**src/rtl/layer2_pool_ctrl.sv**
```systemverilog
// layer2_pool_ctrl: walks a feature map in 2x2 windows and drives the pool array.
// Optional pool watchdog with sticky err: define POOL_CTRL_TIMEOUT_EN.
module layer2_pool_ctrl #(
    parameter int bits        = 16,
    parameter int channel_num = 8,
    parameter int img_w       = 8,
    parameter int img_h       = 8,
    parameter int addr_bits   = 10
) (
    input  logic                             clk_in,
    input  logic                             rst_n,
    input  logic                             start,
    output logic                             busy,
    output logic                             done,
    output logic                             err,
    output logic                             fm_rd_en,
    output logic [addr_bits-1:0]             fm_rd_addr,
    input  logic [channel_num*bits-1:0]      fm_rd_data,
    output logic [4*channel_num*bits-1:0]    pool_data_in,
    output logic                             pool_start,
    input  logic [channel_num*bits-1:0]      pool_data_out,
    input  logic                             pool_ready,
    output logic                             out_wr_en,
    output logic [addr_bits-1:0]             out_wr_addr,
    output logic [channel_num*bits-1:0]      out_wr_data
);

    localparam logic [addr_bits-1:0] ONE      = addr_bits'(1);
    localparam logic [addr_bits-1:0] TWO      = addr_bits'(2);
    localparam logic [addr_bits-1:0] W_A      = addr_bits'(img_w);
    localparam logic [addr_bits-1:0] COL_LAST = addr_bits'(img_w - 2);
    localparam logic [addr_bits-1:0] ROW_LAST = addr_bits'(img_h - 2);

    typedef enum logic [2:0] {
        IDLE, RD, CAP, FIRE, WAIT, WR, DONE
    } state_t;

    state_t               state, state_nx;
    logic [1:0]           slot, cap_k;
    logic [addr_bits-1:0] base, base_nx, col, row, out_addr;
    logic                 row_end, last_win, take, tmo, cap_en;

    assign row_end  = (col == COL_LAST);
    assign last_win = row_end && (row == ROW_LAST);
    assign take     = ((state == FIRE) || (state == WAIT)) && pool_ready;
    assign base_nx  = row_end ? base + W_A + TWO : base + TWO;

    // Read data lags the strobe by one cycle, so slot k lands one state later.
    assign cap_en = ((state == RD) && (slot != 2'd0)) || (state == CAP);
    assign cap_k  = (state == CAP) ? 2'd3 : slot - 2'd1;

`ifdef POOL_CTRL_TIMEOUT_EN
    logic [3:0] wdog;

    assign tmo = (state == WAIT) && !pool_ready && (wdog == 4'd14);

    always_ff @(posedge clk_in or negedge rst_n) begin
        if (!rst_n) begin
            wdog <= 4'd0;
            err  <= 1'b0;
        end else begin
            wdog <= (state == WAIT) ? wdog + 4'd1 : 4'd0;
            if ((state == IDLE) && start)
                err <= 1'b0;
            else if (tmo)
                err <= 1'b1;
        end
    end
`else
    assign tmo = 1'b0;
    assign err = 1'b0;
`endif

    always_comb begin
        state_nx = state;
        unique case (state)
            IDLE: if (start) state_nx = RD;
            RD:   if (slot == 2'd3) state_nx = CAP;
            CAP:  state_nx = FIRE;
            FIRE: state_nx = pool_ready ? WR : WAIT;
            WAIT: begin
                if (pool_ready)
                    state_nx = WR;
                else if (tmo)
                    state_nx = DONE;
            end
            WR:   state_nx = last_win ? DONE : RD;
            DONE: state_nx = IDLE;
            default: state_nx = IDLE;
        endcase
    end

    always_ff @(posedge clk_in or negedge rst_n) begin
        if (!rst_n)
            state <= IDLE;
        else
            state <= state_nx;
    end

    always_ff @(posedge clk_in or negedge rst_n) begin
        if (!rst_n) begin
            busy        <= 1'b0;
            done        <= 1'b0;
            fm_rd_en    <= 1'b0;
            fm_rd_addr  <= '0;
            pool_start  <= 1'b0;
            out_wr_en   <= 1'b0;
            out_wr_addr <= '0;
            out_wr_data <= '0;
            slot        <= 2'd0;
            base        <= '0;
            col         <= '0;
            row         <= '0;
            out_addr    <= '0;
        end else begin
            fm_rd_en   <= 1'b0;
            pool_start <= 1'b0;
            out_wr_en  <= 1'b0;
            done       <= 1'b0;
            unique case (state)
                IDLE: begin
                    if (start) begin
                        busy       <= 1'b1;
                        row        <= '0;
                        col        <= '0;
                        base       <= '0;
                        out_addr   <= '0;
                        slot       <= 2'd0;
                        fm_rd_en   <= 1'b1;
                        fm_rd_addr <= '0;
                    end
                end
                RD: begin
                    slot <= slot + 2'd1;
                    if (slot != 2'd3)
                        fm_rd_en <= 1'b1;
                    unique case (slot)
                        2'd0: fm_rd_addr <= base + ONE;
                        2'd1: fm_rd_addr <= base + W_A;
                        2'd2: fm_rd_addr <= base + W_A + ONE;
                        default: fm_rd_addr <= fm_rd_addr;
                    endcase
                end
                CAP: pool_start <= 1'b1;
                FIRE, WAIT: begin
                    if (take) begin
                        out_wr_en   <= 1'b1;
                        out_wr_addr <= out_addr;
                        out_wr_data <= pool_data_out;
                    end else if (tmo) begin
                        busy <= 1'b0;
                        done <= 1'b1;
                    end
                end
                WR: begin
                    out_addr <= out_addr + ONE;
                    if (last_win) begin
                        busy <= 1'b0;
                        done <= 1'b1;
                    end else begin
                        col        <= row_end ? '0 : col + TWO;
                        row        <= row_end ? row + TWO : row;
                        base       <= base_nx;
                        slot       <= 2'd0;
                        fm_rd_en   <= 1'b1;
                        fm_rd_addr <= base_nx;
                    end
                end
                DONE: ;
                default: ;
            endcase
        end
    end

    always_ff @(posedge clk_in or negedge rst_n) begin
        if (!rst_n) begin
            pool_data_in <= '0;
        end else if (cap_en) begin
            for (int c = 0; c < channel_num; c++)
                pool_data_in[(4*c + int'(cap_k))*bits +: bits]
                    <= fm_rd_data[c*bits +: bits];
        end
    end

endmodule

```
**config.mk**
```make
export PLATFORM = ihp-sg13g2
export DESIGN_NAME = layer2_pool_ctrl
export DESIGN_NICKNAME = d
export VERILOG_FILES = /design/src/rtl/layer2_pool_ctrl.sv
export SDC_FILE = /design/constraint.sdc
export NUM_CORES = 1
export LEC_CHECK = 0
export ABC_AREA = 1
export BUFFER_PORTS_ARGS = -buffer_cell sg13g2_buf_2
export CORE_UTILIZATION = 45
export CTS_CLUSTER_SIZE = 7
export DETAILED_ROUTE_END_ITERATION = 7
export PLACE_DENSITY = 0.76
export RECOVER_POWER = 25
export SKIP_LAST_GASP = 1
export SLEW_MARGIN = 5
export SYNTH_ARGS = -nofsm -noshare
export SYNTH_HDL_FRONTEND = slang
export SYNTH_SLANG_ARGS = --single-unit
export TNS_END_PERCENT = 100
```
**constraint.sdc**
```tcl
create_clock -name clk_in -period 1.2 [get_ports clk_in]
set_input_delay 0.06 -clock clk_in [delete_from_list [all_inputs] [get_ports clk_in]]
set_output_delay 0.06 -clock clk_in [all_outputs]
set_load 0.01 [all_outputs]
```
# Word-level counts from Yosys, hierarchy flattened
# Index checks and enable logic that the tools add are counted.
dict set report op_classes {
  add_sub_neg 25
  n_mul 0
  div 0
  order_cmp 0
  n_eq_ne 18
  shifts 16
  muxes 43
  n_bitwise 0
  reduce_logical 19
}
# op count
set ops {}
lappend ops {{$bwmux W512} 8}
lappend ops {{$shift A16 B33 Y512 const A} 8}
lappend ops {{$shiftx A16 B33 Y512} 8}
lappend ops {{$neg A10 Y33} 4}
lappend ops {{$pmux W10 S2} 4}
lappend ops {{$mux W10} 7}
lappend ops {{$neg A9 Y33} 2}
lappend ops {{$pmux W10 S3} 2}
lappend ops {{$add A10 B2 Y10 const B} 4}
lappend ops {{$neg A6 Y33} 1}
lappend ops {{$neg A8 Y33} 1}
lappend ops {{$add A10 B1 Y10 const B} 3}
lappend ops {{$add A5 B2 Y6 const A} 4}
lappend ops {{$eq A10 B3 Y1 const B} 2}
lappend ops {{$pmux W3 S6} 1}
lappend ops {{$mux W3} 4}
lappend ops {{$ne A2 B2 Y1 const B} 6}
lappend ops {{$reduce_and A3 Y1} 4}
lappend ops {{$mux W1} 11}
lappend ops {{$add A10 B4 Y10 const B} 1}
lappend ops {{$add A4 B2 Y5 const A} 2}
lappend ops {{$reduce_and A4 Y1} 2}
lappend ops {{$eq A3 B2 Y1 const B} 2}
lappend ops {{$eq A3 B3 Y1 const B} 2}
lappend ops {{other kinds (20)} 28}
dict set report word_totals {
  regBits 710
  latch_bits 0
  mem_bits_rw 0
  romBits 0
  out_inout_bits 666
  n_memories 0
}

# Logic depth before layout (Yosys ltp)
# Gate-level depths: netlist of the first run.
dict set report depth {
  word_depth 12
  depth_mapped 17
}

# Worst setup path after synthesis of the first run
# OpenSTA, ideal clock, no wires.
dict set report synth_timing {
  path_type {reg2reg}
  from {register state[0]}
  to {register row[2]}
  setup_time_ps 121
  arrival_ps 1178
  setup_slack_ps -99
  path_stages_with_launch 17
  period_less_slack_ps 1299
  cell_sequence {dfrbpq_1 > buf_8 > nor2b_1 > nand2_1 > buf_4 > inv_8 > nor2_1 > buf_4 > inv_4 > nand2_1 > buf_4 > a21oi_2 > buf_8 > inv_4 > nor2_1 > nor2_1 > nor2_1}
}
dict set report synth_via {
  elab_chain_cells 3
  word_cells_on_any_way 8
  cone_classes {4 x eq/ne; 1 x mux; 3 x reduce/logical}
}
# element line_no
set synth_lines {}
lappend synth_lines {{from (decl)} 38} ;# state_t state, state_nx;
lappend synth_lines {{from (signal assigned)} 97} ;# state <= state_nx;
lappend synth_lines {{$eq A3 B3 Y1 or $logic_not A3 Y1 (tied branches)} 120} ;# unique case (state)
lappend synth_lines {{$ne A2 B2 Y1 (no line) or $reduce_bool A2 Y1 (tied branches)} n/a}
lappend synth_lines {{$reduce_and A4 Y1 (no line)} n/a}
lappend synth_lines {{to (signal assigned)} 162} ;# row <= row_end ? row + TWO : row;
lappend synth_lines {{to (decl)} 40} ;# logic [addr_bits-1:0] base, base_nx, col, row, out_addr;
# Several ways; a longest one is shown, not always the timed one.
# A chain may end at the register's enable or synchronous reset.

# Worst setup path in the final report of the first run
dict set report layout_timing {
  from {register col[4]}
  to {register fm_rd_addr[9]}
}
dict set report layout_via {
  elab_chain_cells 4
  word_cells_on_any_way 7
  cone_classes {2 x eq/ne; 3 x mux; 2 x reduce/logical}
}
# element line_no
set layout_lines {}
lappend layout_lines {{from (decl)} 40}
lappend layout_lines {{from (signal assigned)} 161} ;# col <= row_end ? '0 : col + TWO;
lappend layout_lines {{$eq A10 B3 Y1 (*)} 43} ;# assign row_end = (col == COL_LAST);
lappend layout_lines {{$mux W10 or $logic_and A1 B1 Y1 (tied branches)} {46, 44}}
lappend layout_lines {{$mux W10 or $ne A2 B2 Y1 (tied branches)} n/a}
lappend layout_lines {{$pmux W10 S3 or $reduce_and A4 Y1 (tied branches)} n/a}
lappend layout_lines {{to (signal assigned)} 138} ;# 2'd0: fm_rd_addr <= base + ONE;
lappend layout_lines {{to (signal assigned)} 139} ;# 2'd1: fm_rd_addr <= base + W_A;
lappend layout_lines {{to (signal assigned)} 166} ;# fm_rd_addr <= base_nx;
lappend layout_lines {{to (decl)} 17} ;# output logic [addr_bits-1:0] fm_rd_addr,
# Every way passes the cells marked *; elsewhere a longest branch is shown, timed or not. The select of a mux whose other input is x is not followed.

==> results of run 1 <==
cell families after synthesis:
| family | Yosys count | synth area share |
|---|---|---|
| and+or+nand+nor | 691 | 0.104 |
| xor gates and xnor gates | 5 | 0.00143 |
| muxes | 129 | 0.0462 |
| DFF | 707 | 0.684 |
| AOI/OAI and AO/OA | 611 | 0.111 |
| other | 1 | 0.000143 |
| buffers and inverters | 368 | 0.0525 |
synthesized netlist by cell type:
master / number
inv_8: 1
nor4_2: 1
nand2_1: 307
nor2_2: 15
nand3_1: 22
nand2b_2: 1
a21oi_1: 277
nor3_1: 22
or3_1: 1
a21o_1: 15
nor3_2: 3
nand2b_1: 6
tielo: 1
inv_1: 194
nand2_2: 9
dfrbpq_1: 707
inv_2: 12
buf_8: 6
a22oi_1: 8
nor2_1: 293
xnor2_1: 5
mux2_1: 129
buf_1: 56
o21ai_1: 310
and3_1: 1
nor2b_1: 3
a21oi_2: 1
buf_2: 87
nand4_1: 6
inv_4: 4
nor2b_2: 1
buf_4: 8
routing by layer:
layer	share of wire	vias to the layer above
Metal1	-	12400
Metal2	0.48	14000
Metal3	0.42	1870
Metal4	0.095	60
Metal5	0.0027	-
per-stage QoR:
step / setup slack (ns) / util / power, uW
floorplan: -0.0945 / - / 61300
global placement: -0.152 / 0.568 / 76000
detailed placement: -0.203 / 0.569 / 76800
CTS: -0.213 / 0.664 / 101000
global route: -0.400 / 0.700 / 110000
finish: -0.329 / 0.700 / 107000
layout make-up:
class	instances	area, sq um	area share
clock buffers	134	5890	0.0754
inverters	211	1240	0.0159
multi-input cells	1436	13700	0.176
flip-flops and latches	707	34600	0.444
tie cells	1	7.26	0.0000930
repair buffers	1806	22500	0.288
state kept, by name, indices dropped and copies added (netlist names):
| register | flops |
|---|---|
| busy | 1 |
| row | 9 |
| base | 9 |
| pool_data_in | 512 |
| col | 9 |
| done | 1 |
| fm_rd_en | 1 |
| pool_start | 1 |
| slot | 2 |
| out_wr_addr | 10 |
| out_wr_en | 1 |
| out_addr | 10 |
| fm_rd_addr | 10 |
| out_wr_data | 128 |
| state | 3 |
worst register-to-register path, delay by kind of cell, from the launching register on:
family	cells	stage delay [ns]
AO/OA/AOI/OAI	1	0.11
buffers and inverters	3	0.24
AND/OR/NAND/NOR	9	0.86
flip-flops	1	0.19
power by group:
| part | internal, uW | switching [uW] |
|---|---|---|
| Sequential | 47000 | 5460 |
| Combinational | 14400 | 16400 |
| Clock | 15600 | 7870 |
how the worst max path moves through the flow:
stage	startpoint	to	slack [ns]	cells after the start
floorplan	col[1]	base[9]	-0.09	14
global placement	state[0]	pool_data_in[44]	-0.15	9
detailed placement	col[5]	fm_rd_addr[9]	-0.20	12
CTS	col[5]	fm_rd_addr[9]	-0.21	13
global route	col[3]	fm_rd_addr[9]	-0.40	13
finish	col[4]	fm_rd_addr[9]	-0.33	13
timing repair:
item                                   4_1_cts  5_1_grt
gates resized for setup                     76      412
setup endpoints to repair                  343      540
endpoints found under the hold margin      613        0
pin swaps                                   20       52
setup buffers                               30       69
cloned                                       0        0
hold buffers                               255        0
==> flow_summary.json, run 1 <==
{
  "die_h_microns": 370,
  "synth_seq_cells": 707,
  "io_pins": 926,
  "drive_above_1_share": 0.307,
  "finalCritPeriodShare": 1.27,
  "port_buffers": 924,
  "mostFrequentLayoutCells": "buf_2 (810), dfrbpq_1 (699), buf_1 (532), o21ai_1 (310), nor2_1 (270)",
  "grt_use_metal2": 0.352,
  "setup.worst_path.start_class": "flip-flop",
  "clkSlewWorstSetupHoldPaths_ns": 0.02,
  "dpl_cell_area_sq_um": 63400,
  "fin_nets": 4541,
  "antenna_found_initial": 0,
  "drv_slew": 0,
  "fin_ws_ns": -0.329,
  "syn_area_per_cell_sq_um": 20.1,
  "min_path_type": "primary input to flip-flop",
  "place.gp.congestion": 0.640,
  "holdPathEnd": "state[0]",
  "arrival_ns": 1.74,
  "slew_headroom": 0.868,
  "cap_violations": 0,
  "cp-end-kind": "flip-flop",
  "clk_latency_ns": 0.34,
  "core-area_sq_um": 111000,
  "required_ns": 1.41,
  "worst-setup-path-type": "flip-flop to flip-flop",
  "cts.path.max_buffers": 3,
  "yosys.area.top_type_share": 0.684,
  "die-area_sq_um": 137000,
  "finalSetupTns_ns": -39.09,
  "start_util": 0.454,
  "finalSetupViolCount": 526,
  "grt.metal3_usage": 0.225,
  "cts_buffers": 118,
  "drt_first_pass_iters": 5,
  "tritoncts": "done",
  "drt-metal2-wl_microns": 86200,
  "use_metal4": 0.0162,
  "violations": "max-fanout violations, negative setup slack",
  "drv_fanout": 1,
  "grt_overflow_total": 0,
  "reg2reg_depth": 13,
  "synth_area_leaders": "dfrbpq_1 (68%), o21ai_1 (5.6%), a21oi_1 (5.0%), mux2_1 (4.6%), nand2_1 (4.4%)",
  "n_fill_cell": 4190,
  "grt_pass1_vias": 26000,
  "ir_drop_v": 0.0190,
  "routed_wl_microns": 178000,
  "status": "finished with violations",
  "syn_nets": 2772,
  "hpwl_microns": 112000,
  "num_vias": 28300,
  "tightest_slew_ns": 0.330,
  "r2r_setup_slack_ns": -0.33,
  "cpPeakStageDelay_ns": 0.19,
  "tapCellCount": 0,
  "worstPathMaxFanout": 5,
  "top_usage_layer": "Metal2",
  "ys_warn_count": 1,
  "r2r_end": "fm_rd_addr[9]",
  "path_delay_family": "simple AND/OR/NAND/NOR gates",
  "p_leak_uw": 3.02,
  "postRouteAntennaNets": 0,
  "cp_slowest_cell": "dfrbpq_1",
  "hold_violations": 0,
  "wl_metal4_microns": 16900,
  "wl_per_cell_microns": 41.5,
  "power_density_nw_per_um2": 1370,
  "h-tree-depth": 4,
  "synth_seq_area_share": 0.684,
  "synthToLayoutAreaGrowth_pct": 54.2,
  "r2r-start": "col[4]",
  "fin_cells": 4295,
  "path_buf_inv": 3,
  "cts.sinks": 707,
  "diodes": 0,
  "cp_cell_sequence": "nor2_2 > nand2_2 > nor2_2 > nand2_2 > buf_2 > inv_4 > buf_1 > nor2_1 > nor2_1 > nand4_1 > nand2_1 > nand3_1 > a21oi_1",
  "maxClockFrequency_mhz": 654,
  "place_inst": 3829,
  "holdPathStages": 5,
  "netlist_area_sq_um": 50600,
  "synth_area_leader_cell": "dfrbpq_1",
  "yosys.cell_types.count": 32,
  "fin_crit_ns": 1.53,
  "rsz0062_at_grt": "yes",
  "final_common_cell": "buf_2",
  "routed-wl-metal3_microns": 74700,
  "syn-instance-count": 2512,
  "grt.total_usage": 0.145,
  "min_from": "start",
  "die_width_microns": 370,
  "skew_ns": 0.00830,
  "drtIter0Drc": 2225,
  "row_count": 88,
  "route.detailed.drc": 0,
  "grt_max_degree": 17,
  "hold_slack_ns": 0.0540,
  "root_buffer": "buf_16",
  "grt_pass1_wl_microns": 225000,
  "design_area_sq_um": 78000,
  "routed_via_density": 6.58
}
(Power assumes the default switching activity.)
==> run 2: changes to the inputs <==
CORE_UTILIZATION = 44   (was 45)
PLACE_DENSITY = 0.74   (was 0.76)
==> flow_summary.json, run 2 (synthesis gave the netlist of run 1 again) <==
{
  "hold_violations": 0,
  "diodes": 0,
  "hold_slack_ns": 0.285,
  "status": "finished with violations",
  "cts.sinks": 707,
  "drtIter0Drc": 3045,
  "grt_pass1_vias": 26300,
  "routed_wl_microns": 192000,
  "cp_slowest_cell": "dfrbpq_1",
  "cp-end-kind": "flip-flop",
  "grt_pass1_wl_microns": 227000,
  "root_buffer": "buf_16",
  "port_buffers": 924,
  "setup.worst_path.start_class": "flip-flop",
  "tightest_slew_ns": 0.341,
  "dpl_cell_area_sq_um": 63200,
  "worstPathMaxFanout": 6,
  "drt_first_pass_iters": 5,
  "core-area_sq_um": 114000,
  "design_area_sq_um": 82300,
  "arrival_ns": 1.82,
  "largest_reg_flops": 512,
  "maxClockFrequency_mhz": 624,
  "route.detailed.drc": 0,
  "die-area_sq_um": 140000,
  "fin_ws_ns": -0.403,
  "worst-setup-path-type": "flip-flop to flip-flop",
  "mostFrequentLayoutCells": "buf_2 (979), dfrbpq_1 (698), buf_1 (371), o21ai_1 (310), buf_16 (296)",
  "drv_fanout": 1,
  "grt_overflow_total": 0,
  "die_width_microns": 374,
  "cpPeakStageDelay_ns": 0.19,
  "row_count": 89,
  "num_vias": 29900,
  "wl_per_cell_microns": 43.7,
  "h-tree-depth": 4,
  "largest_register": "pool_data_in",
  "crit_top_cell": "nand2_2",
  "min_path_type": "primary input to flip-flop",
  "grt_max_degree": 17,
  "cts_buffers": 118,
  "cp_num_cells": 12,
  "fin_nets": 4635,
  "drive_above_1_share": 0.399,
  "cts.path.max_buffers": 3,
  "top_regs": "pool_data_in x512, out_wr_data x128",
  "p_total_uw": 112000,
  "io_pins": 926,
  "skew_ns": 0.0163,
  "tapCellCount": 0,
  "final_common_cell": "buf_2",
  "hpwl_microns": 112000,
  "tritoncts": "done",
  "synthToLayoutAreaGrowth_pct": 62.7,
  "required_ns": 1.42,
  "power_density_nw_per_um2": 1350,
  "ir_drop_v": 0.0500,
  "rsz0062_at_grt": "yes",
  "reg2reg_depth": 12,
  "finalSetupViolCount": 875,
  "antenna_found_initial": 2,
  "cap_violations": 0,
  "die_h_microns": 374,
  "drv_slew": 0,
  "grt.total_usage": 0.144,
  "fin_crit_ns": 1.60,
  "routed_via_density": 6.81,
  "start_util": 0.444,
  "place.gp.congestion": 0.639,
  "path_buf_inv": 1,
  "path_delay_family": "simple AND/OR/NAND/NOR gates",
  "postRouteAntennaNets": 0,
  "violations": "max-fanout violations, negative setup slack",
  "cp_cell_sequence": "nor2_2 > nand2_2 > nor2_2 > nand2_2 > nand2_2 > nand3_1 > nor3_2 > buf_1 > nand4_1 > nand2_1 > nand3_1 > a21oi_1",
  "clkSlewWorstSetupHoldPaths_ns": 0.03,
  "finalCritPeriodShare": 1.34,
  "clk_latency_ns": 0.36,
  "p_leak_uw": 3.08,
  "slew_headroom": 0.864,
  "holdPathStages": 3
}
-- run 2: timing repair --
action / in CTS / in global routing
pin swaps: 38 / 55
hold endpoints to repair: 622 / 53
endpoints found under the setup margin: 471 / 676
gates resized for setup: 243 / 617
gates cloned: 0 / 0
hold buffers: 255 / 26
setup buffers: 59 / 115
-- run 2: path summary, 6_finish.rpt --
path / start / end / slack [ns]
max in group asynchronous: rst_n / pool_data_in[230] / -0.23
worst min-delay path: pool_data_out[6] / out_wr_data[6] / 0.29
worst max-delay path: col[4] / base[9] / -0.40
min in group asynchronous: rst_n / pool_data_in[162] / 0.80
worst max register to register: col[4] / base[9] / -0.40
worst min register to register: pool_data_in[110] / pool_data_in[110] / 0.29
-- run 2: tightest hold or removal path: stages --
cell,delay (ns)
dlygate4sd3_1,0.35
buf_2,0.07
mux2_1,0.09
-- run 2: through the flow --
stage	setup WS, ns	std cells	utilization	TNS [ns]
after detailed placement	-0.260	3824	0.555	-28.17
after CTS	-0.167	4265	0.668	-10.20
after global routing	-0.476	4389	0.722	-143.36
final	-0.403	4389	0.722	-105.53
after floorplan	-0.0945	2512	-	-1.40
after global placement	-0.115	3819	0.554	-10.45
-- run 2: cell type report --
cell class	count	area, sq um
tie cells	1	7.26
clock buffers	134	5890
fillers	3840	31700
inverters	211	1240
repair buffers	1900	25900
flip-flops and latches	707	34700
multi-input cells	1436	14600
-- run 2: per-layer routing --
| metal | up-vias | global-route usage | part of all wire | routed length (microns) |
|---|---|---|---|---|
| Metal2 | 15000 | 0.357 | 0.49 | 94600 |
| Metal4 | 64 | 0.0108 | 0.096 | 18400 |
| Metal3 | 2278 | 0.220 | 0.41 | 77900 |
| Metal1 | 12600 | - | - | - |
| Metal5 | - | 0.00106 | 0.0038 | 724 |
-- run 2: power breakdown --
group          internal [uW]  total [uW]  switching, uW
clock network          15600       23600           7990
logic                  17000       35100          18000
registers              47000       52800           5780
==> run 3: changes to the inputs <==
SETUP_SLACK_MARGIN = 0.1   (was not set)
==> flow_summary.json, run 3 (synthesis gave the netlist of run 1 again) <==
{
  "violations": "max-fanout violations, negative setup slack",
  "final_util": 0.738,
  "routed_wl_microns": 200000,
  "design_area_sq_um": 84100,
  "mostFrequentLayoutCells": "buf_2 (977), dfrbpq_1 (698), buf_1 (326), buf_16 (324), o21ai_1 (310)",
  "tritoncts": "done",
  "drtIter0Drc": 3046,
  "r2r_setup_slack_ns": -0.41,
  "die_h_microns": 374,
  "top_regs": "pool_data_in x512, out_wr_data x128",
  "root_buffer": "buf_16",
  "grt_pass1_vias": 26600,
  "h-tree-depth": 4,
  "start_util": 0.444,
  "grt_pass1_wl_microns": 229000,
  "io_pins": 926,
  "largest_reg_flops": 512,
  "tapCellCount": 0,
  "drv_slew": 0,
  "num_vias": 30500,
  "worst-setup-path-type": "flip-flop to flip-flop",
  "clkPwrFrac": 0.211,
  "worstPathMaxFanout": 6,
  "antenna_found_initial": 0,
  "n_fill_cell": 3674,
  "synthToLayoutAreaGrowth_pct": 66.2,
  "grt_overflow_total": 0,
  "slew_headroom": 0.859,
  "clkSlewWorstSetupHoldPaths_ns": 0.03,
  "cp_slowest_cell": "nand3_1",
  "die-area_sq_um": 140000,
  "route.detailed.drc": 0,
  "place.gp.congestion": 0.638,
  "status": "finished with violations",
  "required_ns": 1.41,
  "port_buffers": 924,
  "fin_crit_ns": 1.61,
  "finalSetupViolCount": 751,
  "tightest_slew_ns": 0.354,
  "p_leak_uw": 3.03,
  "row_count": 89,
  "cp_cell_sequence": "nor2_2 > nand2_2 > nor2_2 > nand2_2 > nand2_2 > nand3_1 > nor3_2 > nand3_1 > nor2b_2 > nand2_2 > nand3_1 > a21oi_1",
  "switching_share": 0.290,
  "arrival_ns": 1.83,
  "rsz0062_at_grt": "yes",
  "cts.sinks": 707,
  "grt_max_degree": 17,
  "finalCritPeriodShare": 1.34,
  "maxClockFrequency_mhz": 620,
  "fin_nets": 4618,
  "cpPeakStageDelay_ns": 0.23,
  "setup.worst_path.start_class": "flip-flop",
  "combinationalPowerShare": 0.320,
  "grt.total_usage": 0.144,
  "skew_ns": 0.0300,
  "clk_latency_ns": 0.38,
  "cap_violations": 0,
  "cp-end-kind": "flip-flop",
  "fin_ws_ns": -0.412,
  "cts.path.max_buffers": 3,
  "die_width_microns": 374,
  "power_density_nw_per_um2": 1350,
  "hpwl_microns": 110000,
  "dpl_cell_area_sq_um": 63100,
  "postRouteAntennaNets": 0,
  "diodes": 0,
  "intPower_uw": 80400,
  "drt_first_pass_iters": 5,
  "p_sw_uw": 32800,
  "crit_top_cell": "nand2_2",
  "routed_via_density": 6.96,
  "hold_violations": 0,
  "drive_above_1_share": 0.439,
  "wl_per_cell_microns": 45.6,
  "final_common_cell": "buf_2",
  "largest_register": "pool_data_in",
  "cts_buffers": 118,
  "core-area_sq_um": 114000,
  "min_path_type": "primary input to flip-flop",
  "p_seq_frac": 0.469,
  "ir_drop_v": 0.0302,
  "drv_fanout": 1
}
==> run 3: changes by cell type in the layout (fill, tap and decap cells not counted), moves of 12 or more <==
cell           delta
buf_1            -45
nor2_2           +46
nand2_1          -31
nand2_2          +31
buf_8            +23
a21oi_1          -38
a21oi_2          +38
dlygate4sd3_1    -12
nor2_1           -46
buf_16           +28
==> run 3: per-layer routing <==
layer,wire [microns],global-route usage,up-vias
Metal5,1270,0.00223,-
Metal4,21700,0.00828,99
Metal2,97100,0.354,15200
Metal3,79600,0.224,2563
Metal1,-,-,12600
==> run 3: final timing paths <==
path,depth (start not counted),startpoint,endpoint
max in group asynchronous,7,rst_n,pool_data_in[226]
setup / recovery,12,col[5],fm_rd_addr[9]
hold / removal,3,fm_rd_data[127],pool_data_in[479]
min in group asynchronous,4,rst_n,pool_data_in[207]
hold reg to reg,2,pool_data_in[425],pool_data_in[425]
setup reg to reg,12,col[5],fm_rd_addr[9]
==> run 3: critical path, delay by kind of cell (launching register included) <==
kind / cells / cell delay, ns
compound gates: 1 / 0.10
simple gates: 11 / 1.19
flops: 1 / 0.18
==> run 3: cell type report <==
| cell class | count | area (sq um) | share of cell area |
|---|---|---|---|
| sequential | 707 | 34700 | 0.412 |
| timing repair buffer | 1883 | 27100 | 0.322 |
| multi-input combinational | 1436 | 15200 | 0.181 |
| clock buffer | 140 | 5930 | 0.0705 |
| inverter | 211 | 1240 | 0.0147 |
| tie | 1 | 7.26 | 0.0000863 |
==> run 3: stage by stage <==
stage | setup WS [ns] | cells | TNS [ns] | hold WS [ns] | total power (uW)
after detailed placement | -0.429 | 3819 | -66.92 | 0.253 | 76800
after CTS | -0.151 | 4251 | -11.54 | 0.00794 | 103000
final | -0.412 | 4378 | -95.68 | 0.0640 | 113000
after global placement | -0.325 | 3814 | -47.05 | 0.252 | 76000
after global routing | -0.497 | 4378 | -125.73 | -0.00833 | 116000
after floorplan | -0.0945 | 2512 | -1.38 | 0.157 | 61500
==> run 3: repair_timing <==
| action | in CTS | in global routing |
|---|---|---|
| gates resized for setup | 513 | 597 |
| endpoints found under the hold margin | 603 | 61 |
| hold buffers | 250 | 19 |
| setup endpoints to repair | 668 | 667 |
| setup buffers | 42 | 108 |
| pin swaps | 12 | 46 |
==> run 3: power groups by stage <==
stage	sequential, uW	clock, uW	combinational (uW)
CTS	51600	23000	28600
floorplan	52300	0	9180
detailed placement	51400	0	25400
global placement	51400	0	24700
finish	53100	23900	36200
global route	53600	24500	37800
